`src/rtl/uart_receiver.sv`:
```
// 8N1 UART receiver with a 2-flop line synchroniser, a mid-bit sampling FSM and a one-byte output holding register.
// Define UART_RX_MAJORITY_EN to take each sample as a 2-of-3 vote over the last three synchronised line values.
module uart_receiver #(
    parameter int unsigned CLKS_PER_BIT = 10416
) (
    input  logic       clk,
    input  logic       reset,
    input  logic       RxD,
    input  logic       rx_ready,
    output logic [7:0] rx_data,
    output logic       rx_valid,
    output logic       busy,
    output logic       frame_err,
    output logic       overrun
);

    // state  | meaning
    // IDLE   | waiting for a falling edge on the synchronised line
    // START  | counting to mid start bit to confirm it is still low
    // DATA   | sampling eight data bits at one-bit intervals, LSB first
    // STOP   | sampling the stop bit; high completes the byte, low is a framing error

    localparam int unsigned CW = $clog2(CLKS_PER_BIT);
    localparam logic [CW-1:0] CNT_HALF = CW'(CLKS_PER_BIT / 2 - 1);
    localparam logic [CW-1:0] CNT_FULL = CW'(CLKS_PER_BIT - 1);

    typedef enum logic [1:0] {
        IDLE  = 2'd0,
        START = 2'd1,
        DATA  = 2'd2,
        STOP  = 2'd3
    } state_t;

    logic          sync1_q, sync1_d;
    logic          sync2_q, sync2_d;
    logic [1:0]    sync_vld_q, sync_vld_d;
    logic          rxd_prev_q, rxd_prev_d;
    logic          rxd_s;
    logic          sample_bit;

    state_t        state_q, state_d;
    logic [CW-1:0] cnt_q, cnt_d;
    logic [2:0]    idx_q, idx_d;
    logic [7:0]    shift_q, shift_d;
    logic          done_q, done_d;
    logic          ferr_q, ferr_d;

    logic [7:0]    rx_data_q, rx_data_d;
    logic          rx_valid_q, rx_valid_d;
    logic          ovr_q, ovr_d;

    assign rxd_s = sync2_q;

    // sync_vld marks when rxd_s reflects the real line rather than the reset
    // preset, so a line held low across reset is never mistaken for an edge.
    always_comb begin
        sync1_d    = RxD;
        sync2_d    = sync1_q;
        sync_vld_d = {sync_vld_q[0], 1'b1};
        rxd_prev_d = sync_vld_q[1] & rxd_s;
    end

`ifdef UART_RX_MAJORITY_EN
    logic [1:0] hist_q, hist_d;

    always_comb begin
        hist_d     = {hist_q[0], rxd_s};
        sample_bit = (rxd_s & hist_q[0]) | (rxd_s & hist_q[1]) | (hist_q[0] & hist_q[1]);
    end

    always_ff @(posedge clk) begin
        if (reset) begin
            hist_q <= 2'b11;
        end else begin
            hist_q <= hist_d;
        end
    end
`else
    always_comb begin
        sample_bit = rxd_s;
    end
`endif

    always_comb begin
        state_d = state_q;
        cnt_d   = cnt_q + CW'(1);
        idx_d   = idx_q;
        shift_d = shift_q;
        done_d  = 1'b0;
        ferr_d  = 1'b0;

        unique case (state_q)
            IDLE: begin
                cnt_d = '0;
                if (rxd_prev_q && !rxd_s) begin
                    state_d = START;
                end
            end
            START: begin
                if (cnt_q == CNT_HALF) begin
                    cnt_d   = '0;
                    idx_d   = 3'd0;
                    state_d = sample_bit ? IDLE : DATA;
                end
            end
            DATA: begin
                if (cnt_q == CNT_FULL) begin
                    cnt_d          = '0;
                    shift_d[idx_q] = sample_bit;
                    if (idx_q == 3'd7) begin
                        state_d = STOP;
                    end else begin
                        idx_d = idx_q + 3'd1;
                    end
                end
            end
            STOP: begin
                if (cnt_q == CNT_FULL) begin
                    cnt_d   = '0;
                    state_d = IDLE;
                    if (sample_bit) begin
                        done_d = 1'b1;
                    end else begin
                        ferr_d = 1'b1;
                    end
                end
            end
            default: begin
                state_d = IDLE;
            end
        endcase
    end

    // A completed byte lands one edge after the stop sample; a held,
    // unaccepted byte wins over the new one.
    always_comb begin
        rx_data_d  = rx_data_q;
        rx_valid_d = rx_valid_q;
        ovr_d      = 1'b0;

        if (done_q) begin
            if (!rx_valid_q || rx_ready) begin
                rx_data_d  = shift_q;
                rx_valid_d = 1'b1;
            end else begin
                ovr_d = 1'b1;
            end
        end else if (rx_valid_q && rx_ready) begin
            rx_valid_d = 1'b0;
        end
    end

    always_ff @(posedge clk) begin
        if (reset) begin
            sync1_q    <= 1'b1;
            sync2_q    <= 1'b1;
            sync_vld_q <= 2'b00;
            rxd_prev_q <= 1'b0;
            state_q    <= IDLE;
            cnt_q      <= '0;
            idx_q      <= 3'd0;
            shift_q    <= 8'h00;
            done_q     <= 1'b0;
            ferr_q     <= 1'b0;
            rx_data_q  <= 8'h00;
            rx_valid_q <= 1'b0;
            ovr_q      <= 1'b0;
        end else begin
            sync1_q    <= sync1_d;
            sync2_q    <= sync2_d;
            sync_vld_q <= sync_vld_d;
            rxd_prev_q <= rxd_prev_d;
            state_q    <= state_d;
            cnt_q      <= cnt_d;
            idx_q      <= idx_d;
            shift_q    <= shift_d;
            done_q     <= done_d;
            ferr_q     <= ferr_d;
            rx_data_q  <= rx_data_d;
            rx_valid_q <= rx_valid_d;
            ovr_q      <= ovr_d;
        end
    end

    assign rx_data   = rx_data_q;
    assign rx_valid  = rx_valid_q;
    assign busy      = (state_q != IDLE);
    assign frame_err = ferr_q;
    assign overrun   = ovr_q;

endmodule

```
`config.mk`:
```
export PLATFORM = asap7
export DESIGN_NAME = uart_receiver
export DESIGN_NICKNAME = d
export VERILOG_FILES = /design/src/rtl/uart_receiver.sv
export SDC_FILE = /design/constraint.sdc
export NUM_CORES = 1
export LEC_CHECK = 0
export BUFFER_PORTS_ARGS = -buffer_cell BUFx4_ASAP7_75t_R
export CORE_ASPECT_RATIO = 1.25
export CORE_MARGIN = 3
export CORE_UTILIZATION = 59
export CORNER = TC
export DETAILED_ROUTE_END_ITERATION = 10
export PLACE_DENSITY = 0.83
export SETUP_SLACK_MARGIN = 15.0
export SLEW_MARGIN = 20
export SYNTH_ARGS = -nofsm -noshare
export SYNTH_HDL_FRONTEND = slang
export SYNTH_SLANG_ARGS = --single-unit
```
`constraint.sdc`:
```
# times in ps, capacitances in fF
create_clock -name clk -period 380 [get_ports clk]
set_clock_uncertainty 15 [all_clocks]
set_input_delay 76 -clock clk [delete_from_list [all_inputs] [get_ports clk]]
set_output_delay 76 -clock clk [all_outputs]
set_load 10 [all_outputs]
```
==> metrics.cfg, run 1 <==
[floorplanning]
die_h_um=13.8
die_w_um=12.2
design.die.area_um2=169
coreArea_um2=45.3
num_rows=27
ioPinCount=16
initial_core_util_pct=63.3

[drt]
drc_errors=0
wire_per_inst_um=1.66
drtPass1Iterations=6
via_per_inst=6.58
wirelength_m2_um=169
drt-initial-drc-count=49
ant_nets=0
via_count=1862
route.m3.wl_um=268
wl_um=471
wl_m4_um=22

[cts]
cts_root_buf=BUFx2
cts_resized=0
cts_setup_buffers=0
h-tree-depth=2
clock_path_buffers=2
clock-sinks=44
cts_hold_buf=0
insertion_delay_ps=54
path_clk_slew_ps=38
cts_tree=built
cts_buffers=5

[worst_setup_path]
slowest_delay_ps=74
startpoint_type=register
crit_chain=OR4x2, OR5x1, OR5x1, XOR2x2, AND2x4
critical_path.slowest_cell=DFFHQNx1
cp_top_family=simple AND/OR/NAND/NOR gates
cpMostUsedCell=OR5x1
endpoint_kind=register
critPathBufInv=0
r2r-start=cnt_q[0]
crit_path_start=cnt_q[0]
cp.required_ps=409
path_class=reg2reg
crit_fanout=7
critical_path_arrival_ps=373

[finish]
n_antenna_cell=0
final_common_cell=DFFHQNx1
final_nets=233
drive_above_1_share_pct=24.5
multi_input_area_um2=14.1
fillCellCount=231
area_growth_pct=11.1
ff_latch_area_um2=12.8
mostFrequentLayoutCells=44 x DFFHQNx1, 25 x INVx1, 20 x NAND2x1, 19 x AND3x1, 15 x BUFx4

[flow_run]
max_cap_viol_count=0

[power_and_ir_drop]
ir_drop_mv=1.83
p_leak_nw=29.3
cellPowerDensity_nw_per_um2=7340
power.total_w=0.000234

[sta]
period_needed_ps=344
fin_crit_sh_pct=90.7
totalNegativeSetupSlack_ps=0
hold-worst-slack_ps=25.9
slew_headroom_pct=66.3
finalMaxSlewViolations=0
hold_viol_final=0
fmax_mhz=2900
finalSetupViolCount=0
rsz0062_at_grt=no
tightest_slew_ps=108

[global_route]
grt_pass1_wl_um=786
grt_util_all_layers_pct=3.45
gr-total-overflow=0
grt_pass1_vias=1791
grt_max_degree=15

[synthesis]
syn_avg_cell_area_um2=0.134
syn_area_um2=28.7
ys_ff_latch=44
synth_cell_type_count=25
synth.yosys.seq_area_share_pct=44.8
ys_warn_count=1
synthCells=214
synth_fp_nets=218

[place]
place_congestion=0.483
portBuffers=15
dp_hpwl_um=363

[worst_hold_path]
min_from=sync1_q
hold_class=reg2reg

[run_status]
outcome=complete, no violations

logic make-up after synthesis:
logic type                Yosys count  share of synthesized area (%)
xor gates and xnor gates            4                           2.24
AOI/OAI and AO/OA                  36                           14.5
DFF                                44                           44.8
and+or+nand+nor                    97                           32.6
buffers and inverters              33                           5.90
metrics by stage:
| stage | utilization (%) | cell area (um^2) | setup slack, ps | std cells |
|---|---|---|---|---|
| after global placement | 69.0 | 31.3 | 46.6 | 276 |
| after floorplan | - | 28.7 | 55.3 | 214 |
| after global routing | 70.4 | 31.9 | 27.3 | 283 |
| final | 70.4 | 31.9 | 35.5 | 283 |
| after CTS | 70.4 | 31.9 | 36.3 | 283 |
| after detailed placement | 69.0 | 31.3 | 39.2 | 276 |
Yosys cell counts:
library cell  count  area (um^2)
AOI21x1           6        0.700
OR5x1             4        0.467
OR3x1             9        0.787
DFFHQNx1         44         12.8
AOI211x1          2        0.350
OR4x2             1        0.117
AO31x2            1        0.233
AND2x4            1        0.146
OR2x2             4        0.350
NAND2x1          20         1.75
AND4x1            4        0.408
AND5x1            7        0.816
XOR2x2            4        0.642
OR4x1             6        0.612
INVx1            25         1.09
AO21x1            7        0.612
NAND3x1           4        0.642
OA211x2          12         1.40
OAI21x1           4        0.467
AND3x1           19         1.66
AND2x2            6        0.525
BUFx2             7        0.510
BUFx3             1       0.0875
NOR2x1           12         1.05
OA21x2            4        0.408
state kept, by name (all words and copies together), names as in the netlist, 2 cells and up:
signal      flops
cnt_q          14
state_q         2
idx_q           3
rx_data         8
shift_q         8
sync_vld_q      2
area by class of cell:
cell class / instances / share of cell area (%)
inverter: 25 / 3.43
clock buffer: 7 / 1.88
sequential: 44 / 40.3
multi-input combinational: 137 / 44.4
timing repair buffer: 16 / 5.08
tap: 54 / 4.94
power breakdown:
group | switching, W | internal [W] | total (W)
combinational | 0.0000168 | 0.00000936 | 0.0000262
sequential | 0.00000453 | 0.000139 | 0.000144
clock | 0.0000412 | 0.0000230 | 0.0000642
routing by layer:
| metal | vias up | share of wire, % | global-route usage, % |
|---|---|---|---|
| M1 | 775 | - | - |
| M2 | 1010 | 36 | 6.25 |
| M3 | 65 | 57 | 7.92 |
| M4 | 12 | 4.7 | 1.23 |
| M5 | 0 | 2.1 | 1.13 |
| M6 | 0 | 0 | 0 |
| M7 | - | 0 | 0 |
path summary, 6_finish.rpt:
path / end / slack, ps / cells after the start
setup / recovery: cnt_q[13] / 36 / 5
hold / removal: rxd_s / 26 / 1
hold reg to reg: rxd_s / 26 / 1
setup reg to reg: cnt_q[13] / 36 / 5
No activity file was read; power rests on OpenSTA's default activity.
==> run 2, diff against run 1 <==
--- a/config.mk
+++ b/config.mk
@@ -5,7 +5,7 @@
 export SDC_FILE = /design/constraint.sdc
 export NUM_CORES = 1
 export LEC_CHECK = 0
-export BUFFER_PORTS_ARGS = -buffer_cell BUFx4_ASAP7_75t_R
+export BUFFER_PORTS_ARGS = -buffer_cell BUFx2_ASAP7_75t_R
 export CORE_ASPECT_RATIO = 1.25
 export CORE_MARGIN = 3
 export CORE_UTILIZATION = 59
==> run 2 against run 1 <==
Compared with the run above:
- fmax increased by 0.25%
- setup slack improved by 0.84 ps
- critical path depth did not move
- non-clock buffer count did not move
- sequential cell count did not move
- power shrank 2.6%
- largest power group unchanged
- highest routed layer unchanged
==> metrics.cfg, run 2 (synthesized netlist as in run 1, its figures left out) <==
[flow_run]
max_cap_viol_count=0  ; unchanged

[worst_setup_path]
cp.required_ps=409  ; about the same
critPathBufInv=0  ; unchanged
startpoint_type=register
cpMostUsedCell=OR5x1
path_class=reg2reg
crit_chain=OR4x2, OR5x1, OR5x1, XOR2x2, AND2x4
critical_path.slowest_cell=DFFHQNx1
cp_top_family=simple AND/OR/NAND/NOR gates
critical_path_arrival_ps=373  ; about the same
endpoint_kind=register
crit_fanout=7  ; unchanged
slowest_delay_ps=74  ; about the same

[place]
placed_cell_area_um2=30.8  ; -1.4%
portBuffers=15  ; unchanged
dp_hpwl_um=361  ; -0.63%
place_congestion=0.488  ; +0.99%
dpl_worst_slack_ps=39.2  ; -0.0307 ps
dp.cells=276  ; unchanged

[finish]
n_antenna_cell=0  ; unchanged
drive_above_1_share_pct=24.5  ; unchanged
layout.cells.non_filler=283  ; unchanged
mostFrequentLayoutCells=44 x DFFHQNx1, 25 x INVx1, 20 x NAND2x1, 20 x BUFx2, 19 x AND3x1
fillCellCount=225  ; -2.6%
final_common_cell=DFFHQNx1
final_nets=233  ; unchanged
largest_reg_flops=14  ; unchanged
fin_area_um2=31.3  ; -1.6%
largest_register=cnt_q
area_growth_pct=9.31

[drt]
wl_m4_um=24  ; +9.1%
via_per_inst=6.41  ; -2.6%
wire_per_inst_um=1.62  ; -2.5%
ant_nets=0  ; unchanged
drc_errors=0  ; unchanged
drtPass1Iterations=2  ; -4
drt-initial-drc-count=40  ; -18%
via_count=1814  ; -2.6%
wl_um=459  ; -2.5%
route.m3.wl_um=250  ; -6.7%
wirelength_m2_um=166  ; -1.8%

[sta]
totalNegativeSetupSlack_ps=0  ; unchanged
fin_crit_sh_pct=90.4  ; -0.22 points
rsz0062_at_grt=no
finalSetupViolCount=0  ; unchanged
finalMaxSlewViolations=0  ; unchanged
period_needed_ps=344  ; -0.845 ps
timing.final.ws_setup_ps=36.4  ; +0.845 ps
hold_viol_final=0  ; unchanged
fmax_mhz=2910  ; +0.25%
slew_headroom_pct=68.0  ; +1.7 points
tightest_slew_ps=103  ; -5.46 ps

[floorplanning]
die_w_um=12.2  ; unchanged
coreArea_um2=45.3  ; unchanged
initial_core_util_pct=63.3  ; unchanged
num_rows=27  ; unchanged
die_h_um=13.8  ; unchanged
ioPinCount=16  ; unchanged
design.die.area_um2=169  ; unchanged

[power_and_ir_drop]
cellPowerDensity_nw_per_um2=7270  ; -1.0%
power.total_w=0.000228  ; -2.6%
ir_drop_mv=1.90  ; +4.1%
p_leak_nw=27.8  ; -4.9%

[cts]
cts_resized=0  ; unchanged
clock_path_buffers=2  ; unchanged
cts_buffers=5  ; unchanged
cts_hold_buf=0  ; unchanged
h-tree-depth=2  ; unchanged
cts_root_buf=BUFx2
cts_tree=built
insertion_delay_ps=55  ; about the same
cts_setup_buffers=0  ; unchanged
clock-sinks=44  ; unchanged
path_clk_slew_ps=40  ; about the same

[global_route]
grt_use_m3_pct=7.62  ; -0.30 points
busiest_layer=M3
grt_pass1_wl_um=749  ; -4.7%
grt_max_degree=20  ; +5
grt_pass1_vias=1768  ; -1.3%
m2_usage_pct=5.87  ; -0.38 points
use_m4_pct=1.06  ; -0.17 points
grt_util_all_layers_pct=3.30  ; -0.16 points
gr-total-overflow=0  ; unchanged

[worst_hold_path]
hold_class=in2reg

[run_status]
outcome=complete, no violations

-- run 2: cell types whose count changed in the layout (fill, tap and decap cells not counted) --
cell	delta
INVx3	+2
BUFx4f	-2
BUFx2	+15
BUFx4	-15
-- run 2: final timing paths --
path / from / end / slack (ps) / cells after the start
max: cnt_q[0] / cnt_q[13] / 36 / 5
min: rx_ready / overrun / 22 / 3
max reg2reg: cnt_q[0] / cnt_q[13] / 36 / 5
min reg2reg: sync1_q / rxd_s / 24 / 1
-- run 2: routing by layer --
metal / up-vias / share of wire (%)
M5: 0 / 3.9
M3: 60 / 54
M4: 17 / 5.2
M2: 962 / 36
M1: 775 / -
M7: - / 0
M6: 0 / 0
-- run 2: tightest hold or removal path, cell delays in order --
cell   delay, ps
BUFx2         15
OR4x1         15
INVx1          7
-- run 2: stage by stage --
stage | util [%] | hold WS, ps
6_report | 69.2 | 22.5
5_1_grt | 69.2 | 19.5
4_1_cts | 69.2 | 21.9
3_5_place_dp | 68.1 | 31.6
3_3_place_gp | 68.1 | 31.4
2_1_floorplan | - | 30.7
-- run 2: cell type report --
type / instances / area, um^2 / share of cell area, %
clock inverter: 2 / 0.146 / 0.465
multi-input combinational: 137 / 14.1 / 45.1
sequential: 44 / 12.8 / 40.9
tap: 54 / 1.57 / 5.03
inverter: 25 / 1.09 / 3.49
clock buffer: 5 / 0.365 / 1.16
timing repair buffer: 16 / 1.18 / 3.77
-- run 2: power breakdown --
part           leakage [nW]  internal (W)  total (W)  switching, W
Clock                 0.495     0.0000158  0.0000590     0.0000432
Combinational          17.7    0.00000844  0.0000253     0.0000169
Sequential             9.65      0.000139   0.000143    0.00000450
Total                  27.8      0.000163   0.000228     0.0000646
==> run 3, diff against run 2 <==
--- a/config.mk
+++ b/config.mk
@@ -5,13 +5,14 @@
 export SDC_FILE = /design/constraint.sdc
 export NUM_CORES = 1
 export LEC_CHECK = 0
+export ABC_AREA = 1
 export BUFFER_PORTS_ARGS = -buffer_cell BUFx2_ASAP7_75t_R
 export CORE_ASPECT_RATIO = 1.25
 export CORE_MARGIN = 3
-export CORE_UTILIZATION = 59
+export CORE_UTILIZATION = 60
 export CORNER = TC
 export DETAILED_ROUTE_END_ITERATION = 10
-export PLACE_DENSITY = 0.83
+export PLACE_DENSITY = 0.84
 export SETUP_SLACK_MARGIN = 15.0
 export SLEW_MARGIN = 20
 export SYNTH_ARGS = -nofsm -noshare
==> run 3 against run 2 <==
Compared with the run above:
- fmax rose by 8.8%
- setup slack better by 28 ps
- largest cell class unchanged
- worst hold slack got worse by 5.6 ps
- non-clock buffer count unchanged
- via count up 12%
- final cell count up 22%
- wire length grew 10%
- combinational power rose by 7%
- final area grew 22%
==> metrics.cfg, run 3 <==
[power_and_ir_drop]
ir_drop_mv=2.08  ; +9.5%
p_leak_nw=33.5  ; +20%
cellPowerDensity_nw_per_um2=6780  ; -6.8%

[worst_setup_path]
critical_path.slowest_cell=DFFHQNx1
slowest_delay_ps=81  ; +6 ps
cp.required_ps=406  ; -3 ps
critical_path_arrival_ps=342  ; -31 ps
crit_fanout=9  ; +2
endpoint_kind=register
startpoint_type=register
crit_chain=NOR2x1, NAND3x2, NOR3x2, OA21x2, OR2x2, NOR2x2
path_class=reg2reg

[cts]
path_clk_slew_ps=46  ; +7 ps
cts_hold_buf=0  ; unchanged
cts_resized=0  ; unchanged
h-tree-depth=2  ; unchanged
cts_tree=built
cts_setup_buffers=0  ; unchanged
clock-sinks=44  ; unchanged
cts_root_buf=BUFx2
insertion_delay_ps=58  ; +3 ps
clock_path_buffers=2  ; unchanged
cts_buffers=5  ; unchanged

[drt]
drc_errors=0  ; unchanged
drt-initial-drc-count=50  ; +25%
ant_nets=0  ; unchanged
wire_per_inst_um=1.47  ; -9.1%
via_per_inst=5.88  ; -8.3%
wirelength_m2_um=189  ; +14%
route.m3.wl_um=279  ; +12%
wl_um=507  ; +10%
drtPass1Iterations=2  ; unchanged
wl_m4_um=24  ; unchanged
via_count=2023  ; +12%

[place]
placed_cell_area_um2=37.2  ; +21%
portBuffers=15  ; unchanged
place_congestion=0.505  ; +3.5%
dp_hpwl_um=411  ; +14%

[synthesis]
synth_commonest_cells=44 x DFFHQNx1, 43 x INVx1, 23 x NAND2x1, 20 x NOR2x1, 15 x AOI21x1
syn_avg_cell_area_um2=0.130  ; -2.7%
synth.yosys.seq_area_share_pct=36.3  ; -8.4 points
synth_area_leaders=DFFHQNx1 36%, NAND3x1 5.9%, NAND2x1 5.7%, INVx1 5.3%, NOR2x1 5.0%
synth_fp_nets=275  ; +26%
ys_ff_latch=44  ; unchanged
synth.most_common_cell=DFFHQNx1
synthArstFlopShare_pct=0  ; unchanged
yosys.area.top_type_share_pct=36.3  ; -8.4 points
ys_warn_count=1  ; unchanged
syn_area_um2=35.3  ; +23%
synth_cell_type_count=28  ; +12%
ys.flop_type=DFFHQNx1
synth_top_area_cell=DFFHQNx1
synthCells=271  ; +27%

[floorplanning]
die_h_um=14.6  ; +5.7%
ioPinCount=16  ; unchanged
die_w_um=12.9  ; +5.1%
coreArea_um2=55.1  ; +22%
design.die.area_um2=187  ; +11%
num_rows=30  ; +11%
initial_core_util_pct=64.1  ; +0.76 points

[sta]
hold-worst-slack_ps=16.9  ; -5.64 ps
slew_headroom_pct=55.4  ; -13 points
totalNegativeSetupSlack_ps=0  ; unchanged
rsz0062_at_grt=no
hold_viol_final=0  ; unchanged
finalMaxSlewViolations=0  ; unchanged
fmax_mhz=3170  ; +8.8%
tightest_slew_ps=143  ; +40.2 ps
finalSetupViolCount=0  ; unchanged
period_needed_ps=316  ; -27.9 ps
fin_crit_sh_pct=83.1  ; -7.3 points

[finish]
fillCellCount=293  ; +30%
multi_input_area_um2=19.1  ; +35%
drive_above_1_share_pct=28.2  ; +3.7 points
mostFrequentLayoutCells=44 x DFFHQNx1, 43 x INVx1, 23 x NAND2x1, 20 x NOR2x1, 20 x BUFx2
fin_area_um2=38.2  ; +22%
largest_register=cnt_q
final_nets=287  ; +23%
n_antenna_cell=0  ; unchanged
ff_latch_area_um2=12.8  ; unchanged
final_common_cell=DFFHQNx1
area_growth_pct=8.05
largest_reg_flops=14  ; unchanged
fin_util_pct=69.2  ; about the same

[worst_hold_path]
hold_class=in2reg

[run_status]
outcome=complete, no violations

[global_route]
grt_max_degree=21  ; +5.0%
grt_util_all_layers_pct=3.52  ; +0.22 points
grt_pass1_vias=2040  ; +15%
grt_pass1_wl_um=884  ; +18%
gr-total-overflow=0  ; unchanged

[flow_run]
max_cap_viol_count=0  ; unchanged

## run 3: changes by cell type in the layout (fill, tap and decap cells not counted), moves of 5 or more
cell and change:
NOR2x2 +12, NOR3x1 +6, AND5x1 -7, INVx1 +18, NAND3x1 +9, AOI21x1 +9
NOR2x1 +8, AND3x1 -7, INVx2 +8, XOR2x2 +5
## run 3: cell type report
cell class | instances | share of cell area [%]
multi-input combinational | 165 | 49.9
sequential | 44 | 33.6
inverter | 51 | 6.15
tap | 60 | 4.59
timing repair buffer | 16 | 3.10
clock buffer | 6 | 2.10
clock inverter | 2 | 0.497
## run 3: path summary, 6_finish.rpt
kind	startpoint	to	slack [ps]	depth (start not counted)
worst max register to register	cnt_q[7]	cnt_q[0]	64	6
worst min-delay path	RxD	sync1_q	17	2
worst max-delay path	cnt_q[7]	cnt_q[0]	64	6
worst min register to register	sync_vld_q[0]	sync_vld_q[1]	26	1
## run 3: metrics by stage
step	power [W]	cells	setup slack (ps)
after floorplan	0.000173	271	97.6
after global placement	0.000173	336	77.2
after detailed placement	0.000174	336	73.7
after CTS	0.000260	344	66.8
after global routing	0.000266	344	53.9
final	0.000259	344	64.2
## run 3: report_power, final
group | leakage (nW) | internal (W) | total (W) | switching (W)
combinational | 22.5 | 0.00000742 | 0.0000270 | 0.0000196
clock | 1.29 | 0.0000425 | 0.0000913 | 0.0000488
sequential | 9.65 | 0.000138 | 0.000140 | 0.00000253
## run 3: logic make-up (layout without fill, tap and decap cells)
| logic type | count (synthesis) | after routing | share of synthesized area [%] |
|---|---|---|---|
| XOR/XNOR | 11 | 11 | 5.00 |
| AO/OA/AOI/OAI | 45 | 45 | 13.8 |
| flip-flops | 44 | 44 | 36.3 |
| buffers and inverters | 62 | 75 | 9.70 |
| AND/OR/NAND/NOR | 109 | 109 | 35.1 |
## run 3: routing by layer
layer	track usage, %	share of wire, %	vias up
M4	1.04	4.7	12
M7	0	0	-
M5	1.01	2.8	0
M2	6.77	37	1076
M3	8.00	55	64
M6	0	0	0
M1	-	-	871
## run 3: critical path: cells and delay by family, from the launching register on
kind            cells  cell delay, ps
compound gates      1              36
simple gates        5             164
flops               1              81
